File: src/rtl/seg_serial_loader_if.sv
// Bundle between the sync/data source and the serial display loader:
// refresh request and display word in, three-wire serial bus and status out.
interface seg_serial_loader_if #(
  parameter int WIDTH = 64
);
  logic             sync;
  logic [WIDTH-1:0] data;
  logic             s_clk;
  logic             s_dat;
  logic             s_latch;
  logic             busy;
  logic             done;

  modport master (
    output sync, data,
    input  s_clk, s_dat, s_latch, busy, done
  );

  modport slave (
    input  sync, data,
    output s_clk, s_dat, s_latch, busy, done
  );
endinterface

File: src/rtl/seg_serial_loader.sv
// Snapshots a display word on each sync rising edge and shifts it MSB-first
// onto an external shift-register chain, then strobes the storage latch.
module seg_serial_loader #(
  parameter int WIDTH = 64,
  parameter int HALF  = 2
) (
  input  logic               clk,
  input  logic               rst,
  seg_serial_loader_if.slave bus
);

  localparam int TW = $clog2(HALF + 1);
  localparam int CW = $clog2(WIDTH + 1);

  typedef enum logic [1:0] {
    IDLE,
    SHIFT_LO,
    SHIFT_HI,
    LATCH
  } state_t;

  state_t           state;
  logic             sync_d;
  logic [WIDTH-1:0] sreg;
  logic [WIDTH-1:0] sreg_shl;
  logic [CW-1:0]    cnt;
  logic [TW-1:0]    timer;
  logic             start;
  logic             half_done;

  // Edges seen while a transfer is running are dropped, not queued.
  assign start     = bus.sync & ~sync_d & (state == IDLE);
  assign half_done = (timer == TW'(HALF - 1));
  assign sreg_shl  = sreg << 1;

  // NOTE: every register here uses <= so all updates see pre-edge values;
  // every branch assigns or holds state explicitly, so no latches arise.
  always_ff @(posedge clk) begin
    if (rst) begin
      state       <= IDLE;
      sync_d      <= 1'b0;
      sreg        <= '0;
      cnt         <= '0;
      timer       <= '0;
      bus.s_clk   <= 1'b0;
      bus.s_dat   <= 1'b0;
      bus.s_latch <= 1'b0;
      bus.busy    <= 1'b0;
      bus.done    <= 1'b0;
    end else begin
      sync_d   <= bus.sync;
      bus.done <= 1'b0;

      case (state)
        IDLE: begin
          if (start) begin
            sreg      <= bus.data;
            cnt       <= CW'(WIDTH);
            timer     <= '0;
            state     <= SHIFT_LO;
            bus.s_dat <= bus.data[WIDTH-1];
            bus.busy  <= 1'b1;
          end
        end

        SHIFT_LO: begin
          if (half_done) begin
            timer     <= '0;
            state     <= SHIFT_HI;
            bus.s_clk <= 1'b1;
          end else begin
            timer <= timer + 1'b1;
          end
        end

        SHIFT_HI: begin
          if (half_done) begin
            timer     <= '0;
            sreg      <= sreg_shl;
            cnt       <= cnt - 1'b1;
            bus.s_clk <= 1'b0;
            if (cnt == CW'(1)) begin
              state       <= LATCH;
              bus.s_dat   <= 1'b0;
              bus.s_latch <= 1'b1;
            end else begin
              // Next bit goes out together with the falling s_clk.
              state     <= SHIFT_LO;
              bus.s_dat <= sreg_shl[WIDTH-1];
            end
          end else begin
            timer <= timer + 1'b1;
          end
        end

        LATCH: begin
          if (half_done) begin
            timer       <= '0;
            state       <= IDLE;
            bus.s_latch <= 1'b0;
            bus.busy    <= 1'b0;
            bus.done    <= 1'b1;
          end else begin
            timer <= timer + 1'b1;
          end
        end

        default: state <= IDLE;
      endcase
    end
  end

endmodule

File: src/flat_wrapper.sv
// flat-port wrapper written by rule: the top's interface ports become plain ports
module seg_serial_loader_flat 
#(
  parameter int WIDTH = 64,
  parameter int HALF  = 2
)
  (clk, rst, bus_sync, bus_data, bus_s_clk, bus_s_dat, bus_s_latch, bus_busy, bus_done);
  seg_serial_loader_if #(.WIDTH(WIDTH)) bus_i ();
  input  logic clk;
  input  logic rst;
  input wire logic [$bits(bus_i.sync)-1:0] bus_sync;
  input wire logic [$bits(bus_i.data)-1:0] bus_data;
  output wire logic [$bits(bus_i.s_clk)-1:0] bus_s_clk;
  output wire logic [$bits(bus_i.s_dat)-1:0] bus_s_dat;
  output wire logic [$bits(bus_i.s_latch)-1:0] bus_s_latch;
  output wire logic [$bits(bus_i.busy)-1:0] bus_busy;
  output wire logic [$bits(bus_i.done)-1:0] bus_done;
  assign bus_i.sync = bus_sync;
  assign bus_i.data = bus_data;
  assign bus_s_clk = bus_i.s_clk;
  assign bus_s_dat = bus_i.s_dat;
  assign bus_s_latch = bus_i.s_latch;
  assign bus_busy = bus_i.busy;
  assign bus_done = bus_i.done;
  seg_serial_loader #(.WIDTH(WIDTH), .HALF(HALF)) u_core (.clk(clk), .rst(rst), .bus(bus_i));
endmodule
File: config.mk
export PLATFORM = asap7
export DESIGN_NAME = seg_serial_loader_flat
export DESIGN_NICKNAME = d
export VERILOG_FILES = /design/src/rtl/seg_serial_loader_if.sv /design/src/rtl/seg_serial_loader.sv /design/src/flat_wrapper.sv
export SDC_FILE = /design/constraint.sdc
export NUM_CORES = 1
export LEC_CHECK = 0
export ABC_CLOCK_PERIOD_IN_PS = 450
export BUFFER_PORTS_ARGS = -buffer_cell BUFx2_ASAP7_75t_R
export CORE_MARGIN = 1
export CORE_UTILIZATION = 58
export CORNER = WC
export CTS_CLUSTER_DIAMETER = 5
export CTS_CLUSTER_SIZE = 10
export DETAILED_ROUTE_END_ITERATION = 16
export PLACE_DENSITY = 0.82
export SYNTH_ARGS = -nofsm -noshare
export SYNTH_HDL_FRONTEND = slang
export SYNTH_SLANG_ARGS = --single-unit
File: constraint.sdc
# times in ps, capacitances in fF
create_clock -name clk -period 450 [get_ports clk]
set_clock_uncertainty 20 [all_clocks]
set_input_delay 22.5 -clock clk [delete_from_list [all_inputs] [get_ports clk]]
set_output_delay 22.5 -clock clk [all_outputs]
set_load 1 [all_outputs]
* Word level (Yosys, flattened, before mapping)
Cells that the tools add are included.
** Word-level totals
- Word-level logic and storage cells :: 66
- Output and inout port bits :: 5
- Flip-flop bits (word level) :: 80
- Input port bits :: 67
** Cells by class
- Mux-type cells :: 28
- Add/subtract/negate cells :: 2
- Reduce and logical (&&, ||, !) cells :: 12
- Bitwise gates (word level) :: 4
- Eq/ne operators :: 10
** Operator list (count)
- 63-bit two-way mux :: 2
- 63-bit case mux with 2 select lines :: 1
- 2-bit two-way mux :: 7
- 7-bit two-way mux :: 2
- 7-bit case mux with 2 select lines :: 1
- 2-bit by 1-bit inequality test with 1-bit output (second input constant) :: 5
- 1-bit two-way mux :: 9
- 3-bit AND reduction :: 3
- 1-bit case mux with 2 select lines :: 4
- 2-bit case mux with 4 select lines :: 1
- 4-bit AND reduction :: 2
- 2-bit nonzero test :: 4
- 7-bit by 1-bit equality test with 1-bit output (second input constant) :: 1
- 7-bit by 1-bit subtractor with 7-bit output (second input constant) :: 1
- 2-bit by 1-bit equality test with 1-bit output (second input constant) :: 2
- 2-bit equality test (second input constant) :: 2
- 2-bit case mux with 2 select lines :: 1
- 3-bit OR reduction :: 1
- 2-bit by 1-bit adder with 2-bit output (second input constant) :: 1
- 1-bit bitwise AND :: 2
- 2-bit logical NOT :: 1
- 1-bit NOT :: 2
- 2-bit OR reduction :: 1

* Logic depth before layout (Yosys ltp)
Gate-level depths: netlist (run 1).
- Depth after elaboration :: 5
- Gate-level depth with buffers :: 8
- Depth with buffers taken out :: 4

* Least setup slack after synthesis (run 1)
OpenSTA, ideal clock, no wires.
- Kind :: register -> register
- From :: reg u_core.timer[1]
- To :: reg u_core.sreg[51]
- Stages on the path, launching flop included :: 8
- Clock period less this slack :: 427.5 ps
- Slack :: 22.5 ps
- Arrival :: 380.6 ps
- Buffers on the path :: 3
- Data required time :: 403.2 ps
- Cell sequence :: DFFHQNx1 INVx1 OR4x1 BUFx6f NAND2x2 BUFx3 OA211x2 BUFx6f
** On the way
- Longest elaborated chain between the ends :: 3
** Ends and longest elaborated chain
- from (decl) :: RTL line seg_serial_loader.sv:27 : logic [TW-1:0] timer;
- from (signal assigned) :: RTL line seg_serial_loader.sv:72 : timer <= timer + 1'b1;
- from (signal assigned) :: RTL line seg_serial_loader.sv:92 : timer <= timer + 1'b1;
- from (signal assigned) :: RTL line seg_serial_loader.sv:104 : timer <= timer + 1'b1;
- 2-bit by 1-bit equality test with 1-bit output :: RTL line seg_serial_loader.sv:33 : assign half_done = (timer == TW'(HALF - 1));
- 2-bit by 1-bit inequality test with 1-bit output (no line)
- 3-bit AND reduction (no line)
- to (signal assigned) :: RTL line seg_serial_loader.sv:57 : sreg <= bus.data;
- to (signal assigned) :: RTL line seg_serial_loader.sv:79 : sreg <= sreg_shl;
- to (decl) :: RTL line seg_serial_loader.sv:24 : logic [WIDTH-1:0] sreg;
Every way passes these cells.
A chain may end at the register's enable or synchronous reset.

* Final worst setup path (run 1)
- From :: reg u_core.state[1]
- To :: reg u_core.sreg[40]
** On the way
- Longest elaborated chain between the ends :: 4
- Elaborated cells between the ends (all ways) :: 8
- Those cells by class :: eq/ne: 3; mux: 1; bitwise: 1; reduce/logical: 3
** Ends and longest elaborated chain
- from (decl) :: RTL line seg_serial_loader.sv:22 : state_t state;
- from (signal assigned) :: RTL line seg_serial_loader.sv:40 : state <= IDLE;
- from (signal assigned) :: RTL line seg_serial_loader.sv:60 : state <= SHIFT_LO;
- from (signal assigned) :: RTL line seg_serial_loader.sv:69 : state <= SHIFT_HI;
- 2-bit logical NOT :: RTL line seg_serial_loader.sv:32, seg_serial_loader.sv:54
- 1-bit bitwise AND :: RTL line seg_serial_loader.sv:32 : assign start = bus.sync & ~sync_d & (state == IDLE);
- 2-bit by 1-bit inequality test with 1-bit output (no line)
- 3-bit AND reduction (no line)
Several ways; a longest one is shown, not always the timed one.

==> out/metrics.cfg, run 1 <==
[clock_network]
cts_htree_levels = 3
cts.sinks = 80
worstSkewPairLatency_ps = 100
cts-root-buf = BUFx2
clk_path_buf_depth = 2
numCtsBuffers = 9
path_clk_slew_ps = 59
cts_setup_buffers = 0
cts_tree = built

[placement]
port_buffers = 71
place_hpwl_um = 776
post-place-ws_ps = 27.2
dp_cells = 579
gp_congestion = 0.518

[detailed_routing]
topRoutingLayerUsed = M5
remaining_drc_errors = 0
wl_m2_um = 459
dr.pass1.iters = 6
via_per_inst = 7.34
wl_um = 1280
route.m3.wl_um = 626
antenna_left = 0
vias = 4991
wire_per_inst_um = 1.88
drtIter0Drc = 259
route.m4.wl_um = 141

[final_layout]
drive_above_1_share_pct = 54.8
nNetsFinal = 667
final_cell_count_no_fill = 680
mostFrequentLayoutCells = BUFx2 (174), DFFHQNx1 (79), INVx1 (78)
syn2layout_area_growth_pct = 12.5
n_fill_cell = 535
multi_input_area_um2 = 29.4
layout_commonest_cell = BUFx2
register_area_um2 = 23.3
antenna_cells = 0

[setup_path]
slowest_stage = DFFHQNx2
worst-path-max-fanout = 28
cp_data_arrival_time_ps = 491
crit_type = reg2reg
crit_chain = AND2x2 -> NAND3x1 -> BUFx3 -> AO221x1 -> OA211x2
end_kind = flop
cp_slowest_stage_delay_ps = 120
critPathLaunchType = flop
required_ps = 506
critical-path-top-delay-family = flip-flops
path_buf_inv = 1

[floorplanning]
pin_count = 72
die-area_um2 = 159
die_y_um = 12.6
dieWidth_um = 12.6
core-area_um2 = 108
start_util_pct = 60.3
fp-row-count = 38

[sta]
fin_ws_ps = 14.9
maxSlewViolCount = 0
min_period_ps = 435
max_freq_mhz = 2300
period_share_pct = 96.7
tns_ps = 0
setup_violations = 0
hold_viol_final = 0
slew_headroom_pct = 35.6
rsz0062_at_grt = false
tightest_slew_ps = 206

[global_routing]
grt_overflow = 0
grt_max_degree = 57
grt_pass1_wl_um = 2040
grt_pass1_vias = 4580
grt_usage_pct = 9.52

[synthesis]
syn_inst = 517
ys_types = 30
synth_nets = 584
ys_seq_elements = 80
ys_warn_count = 1
syn_avg_cell_area_um2 = 0.126
netlist_area_um2 = 65.1
yosysSeqAreaShare_pct = 35.8

[power]
p_per_area_mw_per_mm2 = 5190
irDropWorstVdd_uv = 3100
total_leakage_power_nw = 860
p_total_mw = 0.380

[status]
status = finished clean

[hold_path]
min_path_type = in2reg

[flow_run]
maxCapViolCount = 0

-- cells by family (layout without fill, tap and decap cells) --
kind of cell           after synthesis  count (layout)  synth area share [%]
flip-flops                          80              80                  35.8
buffers and inverters              185             272                  19.1
AO/OA/AOI/OAI                      201             201                  37.5
XOR/XNOR                             1               1                 0.246
AND/OR/NAND/NOR                     50              50                  7.36
-- flip-flops by register name, summed over array words and instances (netlist names) --
register and count:
u_core.bus.done 1, u_core.bus.s_dat 1, u_core.timer 2, u_core.bus.s_clk 1, u_core.sync_d 1, u_core.bus.busy 1
u_core.sreg 63, u_core.cnt 7, u_core.bus.s_latch 1, u_core.state 2
-- metrics by stage --
step	utilization [%]	cell area [um^2]	hold WS [ps]
after floorplan	-	65.1	13.5
after global placement	60.6	65.5	45.3
after detailed placement	60.6	65.5	48.0
after CTS	65.8	71.1	0.0591
after global routing	67.8	73.3	4.58
final	67.8	73.3	14.4
-- cells in the mapped netlist --
| master | n | share of area, % |
|---|---|---|
| BUFx2 | 83 | 9.3 |
| DFFHQNx1 | 80 | 36 |
| INVx1 | 79 | 5.3 |
| OA21x2 | 66 | 10 |
| OA211x2 | 57 | 10 |
| AO221x1 | 53 | 12 |
| AND3x1 | 13 | 1.7 |
| BUFx6f | 13 | 2.9 |
| AO22x1 | 9 | 1.8 |
| AND2x2 | 7 | 0.94 |
| BUFx3 | 7 | 0.94 |
| NAND2x1 | 6 | 0.81 |
| OR3x1 | 6 | 0.81 |
| AO21x1 | 5 | 0.67 |
| AOI21x1 | 5 | 0.90 |
| AND4x1 | 4 | 0.63 |
| AND5x1 | 3 | 0.54 |
| NOR2x1 | 3 | 0.40 |
| OA31x2 | 3 | 1.0 |
| OR4x1 | 3 | 0.47 |
| AO32x1 | 2 | 0.36 |
| NAND3x1 | 2 | 0.49 |
| AOI221x1 | 1 | 0.31 |
| BUFx12f | 1 | 0.40 |
| BUFx4f | 1 | 0.18 |
| INVx2 | 1 | 0.090 |
| NAND2x2 | 1 | 0.22 |
| OR2x2 | 1 | 0.13 |
| OR5x1 | 1 | 0.18 |
| XNOR2x2 | 1 | 0.25 |
-- timing repair --
| action | 4_1_cts | 5_1_grt |
|---|---|---|
| hold buffers | 57 | 29 |
| hold endpoints to repair | 44 | 29 |
| gates resized for setup | 0 | 4 |
| setup endpoints to repair | 0 | 1 |
-- worst register-to-register path, delay by kind of cell (launching register included) --
family / cells / stage delay (ps)
compound gates: 2 / 94
simple gates: 2 / 102
buf+inv: 1 / 77
flops: 1 / 120
-- per-layer routing --
metal / vias up / global-route usage, %
M1: 1963 / -
M2: 2603 / 21.8
M3: 371 / 18.3
M4: 54 / 3.08
M5: 0 / 3.54
M6: 0 / 0
M7: - / 0
-- power by group --
| group | total [mW] | leakage (nW) | internal [mW] | switching, mW |
|---|---|---|---|---|
| clock | 0.0949 | 23.7 | 0.0405 | 0.0544 |
| combinational | 0.0929 | 617 | 0.0517 | 0.0406 |
| sequential | 0.193 | 219 | 0.187 | 0.00576 |
| total | 0.380 | 860 | 0.279 | 0.101 |
-- layout make-up --
cell class	instances	share of cell area, %
tap	76	3.02
multi-input combinational	252	40.1
clock inverter	1	0.0995
timing repair buffer	177	18.2
sequential	80	31.9
clock buffer	14	1.93
inverter	80	4.81
-- final timing paths --
kind / from / to / slack, ps / depth (start not counted)
worst max-delay path: u_core.state[1] / u_core.sreg[40] / 15 / 5
worst min-delay path: bus_data[6] / u_core.sreg[6] / 14 / 5
worst max register to register: u_core.state[1] / u_core.sreg[40] / 15 / 5
worst min register to register: u_core.bus.s_clk / u_core.bus.s_clk / 93 / 2
No activity file was read; power rests on OpenSTA's default activity.
==> run 2: changes to the inputs <==
--- a/config.mk
+++ b/config.mk
@@ -13,7 +13,7 @@
 export CTS_CLUSTER_DIAMETER = 5
 export CTS_CLUSTER_SIZE = 10
 export DETAILED_ROUTE_END_ITERATION = 16
-export PLACE_DENSITY = 0.82
+export PLACE_DENSITY = 0.83
 export SYNTH_ARGS = -nofsm -noshare
 export SYNTH_HDL_FRONTEND = slang
 export SYNTH_SLANG_ARGS = --single-unit
==> run 2 against run 1 <==
  * Non-clock buffer count up 9
  * Clock power up 35%
  * Highest routed layer unchanged
  * Total power up 9.2%
  * Cell area up 2.2%
  * Register-to-register slack worse by 7 ps
  * Critical path depth up 1
  * Sequential power about the same
==> out/metrics.cfg, run 2 (synthesis gave the netlist of run 1 again) <==
[floorplanning]
start_util_pct = 60.3  ; unchanged
core-area_um2 = 108  ; unchanged
pin_count = 72  ; unchanged
dieWidth_um = 12.6  ; unchanged
die-area_um2 = 159  ; unchanged
die_y_um = 12.6  ; unchanged
fp-row-count = 38  ; unchanged

[placement]
dp_cells = 579  ; unchanged
dpl-instance-area_um2 = 65.5  ; about the same
place_hpwl_um = 775  ; -0.14%
port_buffers = 71  ; unchanged
gp_congestion = 0.522  ; +0.91%

[global_routing]
grt_pass1_vias = 4696  ; +2.5%
grt_pass1_wl_um = 2110  ; +3.7%
grt_max_degree = 57  ; unchanged
grt_overflow = 0  ; unchanged
grt_usage_pct = 9.88  ; +0.36 points

[setup_path]
rrSetupSlack_ps = 8  ; -7 ps
required_ps = 513  ; +8 ps
critPathLaunchType = flop
crit_type = reg2reg
worst-path-max-fanout = 28  ; unchanged
end_kind = flop
cp_data_arrival_time_ps = 505  ; +14 ps

[detailed_routing]
drtIter0Drc = 278  ; +7.3%
antenna_left = 0  ; unchanged
wire_per_inst_um = 1.87  ; -0.53%
remaining_drc_errors = 0  ; unchanged
wl_um = 1290  ; +0.94%
vias = 5072  ; +1.6%
dr.pass1.iters = 4  ; -2
via_per_inst = 7.35  ; +0.15%

[sta]
tightest_slew_ps = 222  ; +16.4 ps
slew_headroom_pct = 30.5  ; -5.1 points
setup_violations = 0  ; unchanged
rsz0062_at_grt = true
min_period_ps = 442  ; +6.65 ps
period_share_pct = 98.2  ; +1.5 points
max_freq_mhz = 2260  ; -1.5%
maxSlewViolCount = 0  ; unchanged
holdWs_ps = 10.4  ; -4.08 ps
hold_viol_final = 0  ; unchanged

[final_layout]
n_fill_cell = 511  ; -4.5%
final_area_um2 = 74.9  ; +2.2%
nNetsFinal = 676  ; +1.3%
mostFrequentLayoutCells = BUFx2 (184), DFFHQNx1 (79), INVx1 (78)
largest_register = u_core.sreg
layout_commonest_cell = BUFx2
syn2layout_area_growth_pct = 15.0
final_cell_count_no_fill = 690  ; +1.5%
utilization_pct = 69.3  ; +1.5 points
antenna_cells = 0  ; unchanged
top_regs = u_core.sreg (63), u_core.cnt (7)
drive_above_1_share_pct = 55.9  ; +1.1 points
largest_register_ffs = 63  ; unchanged

[clock_network]
worstSkewPairLatency_ps = 105  ; +5 ps
numCtsBuffers = 9  ; unchanged
cts-root-buf = BUFx2
clk_path_buf_depth = 2  ; unchanged
cts_htree_levels = 3  ; unchanged
path_clk_slew_ps = 70  ; +10 ps
cts_tree = built
cts.sinks = 80  ; unchanged
cts_setup_buffers = 0  ; unchanged

[power]
irDropWorstVdd_uv = 2570  ; -17%
total_leakage_power_nw = 884  ; +2.8%
p_per_area_mw_per_mm2 = 5550  ; +6.9%

[flow_run]
maxCapViolCount = 0  ; unchanged

[hold_path]
min_path_type = in2reg

[status]
status = finished clean

==> run 2: cell types whose count changed in the layout (fill, tap and decap cells not counted), moves of 2 or more <==
cell,delta
BUFx24,+2
INVx6,+2
BUFx4f,-5
BUFx2,+10
==> run 2: layer usage <==
metal	track usage, %	wire length, um	up-vias
M4	2.91	131	67
M7	0	0	-
M2	21.8	458	2664
M1	-	-	1982
M6	0	0	0
M5	4.30	70	0
M3	19.3	633	359
==> run 2: area by class of cell <==
type	count	area [um^2]	area share, %
clock buffer	12	1.74	2.32
clock inverter	4	0.656	0.876
inverter	80	3.53	4.71
multi-input combinational	252	29.4	39.3
sequential	80	23.3	31.2
tap	76	2.22	2.96
timing repair buffer	186	14.0	18.7
==> run 2: final timing paths <==
| path | from | to | cells after the start |
|---|---|---|---|
| setup / recovery | u_core.state[0] | u_core.sreg[33] | 6 |
| hold reg to reg | u_core.sreg[62] | u_core.bus.s_dat | 2 |
| setup reg to reg | u_core.state[0] | u_core.sreg[33] | 6 |
| hold / removal | bus_sync | u_core.sync_d | 5 |
==> run 2: per-stage QoR <==
stage | power (mW) | setup WS [ps] | setup TNS [ps]
3_5_place_dp | 0.282 | 19.7 | 0
3_3_place_gp | 0.280 | 24.9 | 0
4_1_cts | 0.414 | 4.82 | 0
2_1_floorplan | 0.284 | 22.5 | 0
6_report | 0.415 | 8.20 | 0
5_1_grt | 0.427 | -7.86 | -88.2
==> run 2: critical path: stages, from the launching register on <==
cell	delay [ps]
DFFHQNx1	98
BUFx2	53
AND2x2	43
NAND3x1	47
BUFx5	71
AO221x1	47
OA211x2	40
==> run 2: where the power goes <==
| group | internal [mW] | switching (mW) |
|---|---|---|
| logic | 0.0528 | 0.0410 |
| clock network | 0.0636 | 0.0646 |
| registers | 0.187 | 0.00565 |
==> run 2: timing repair <==
item,4_1_cts,5_1_grt
hold endpoints to repair,75,9
endpoints found under the setup margin,0,54
hold buffers,86,9
gates resized for setup,0,5
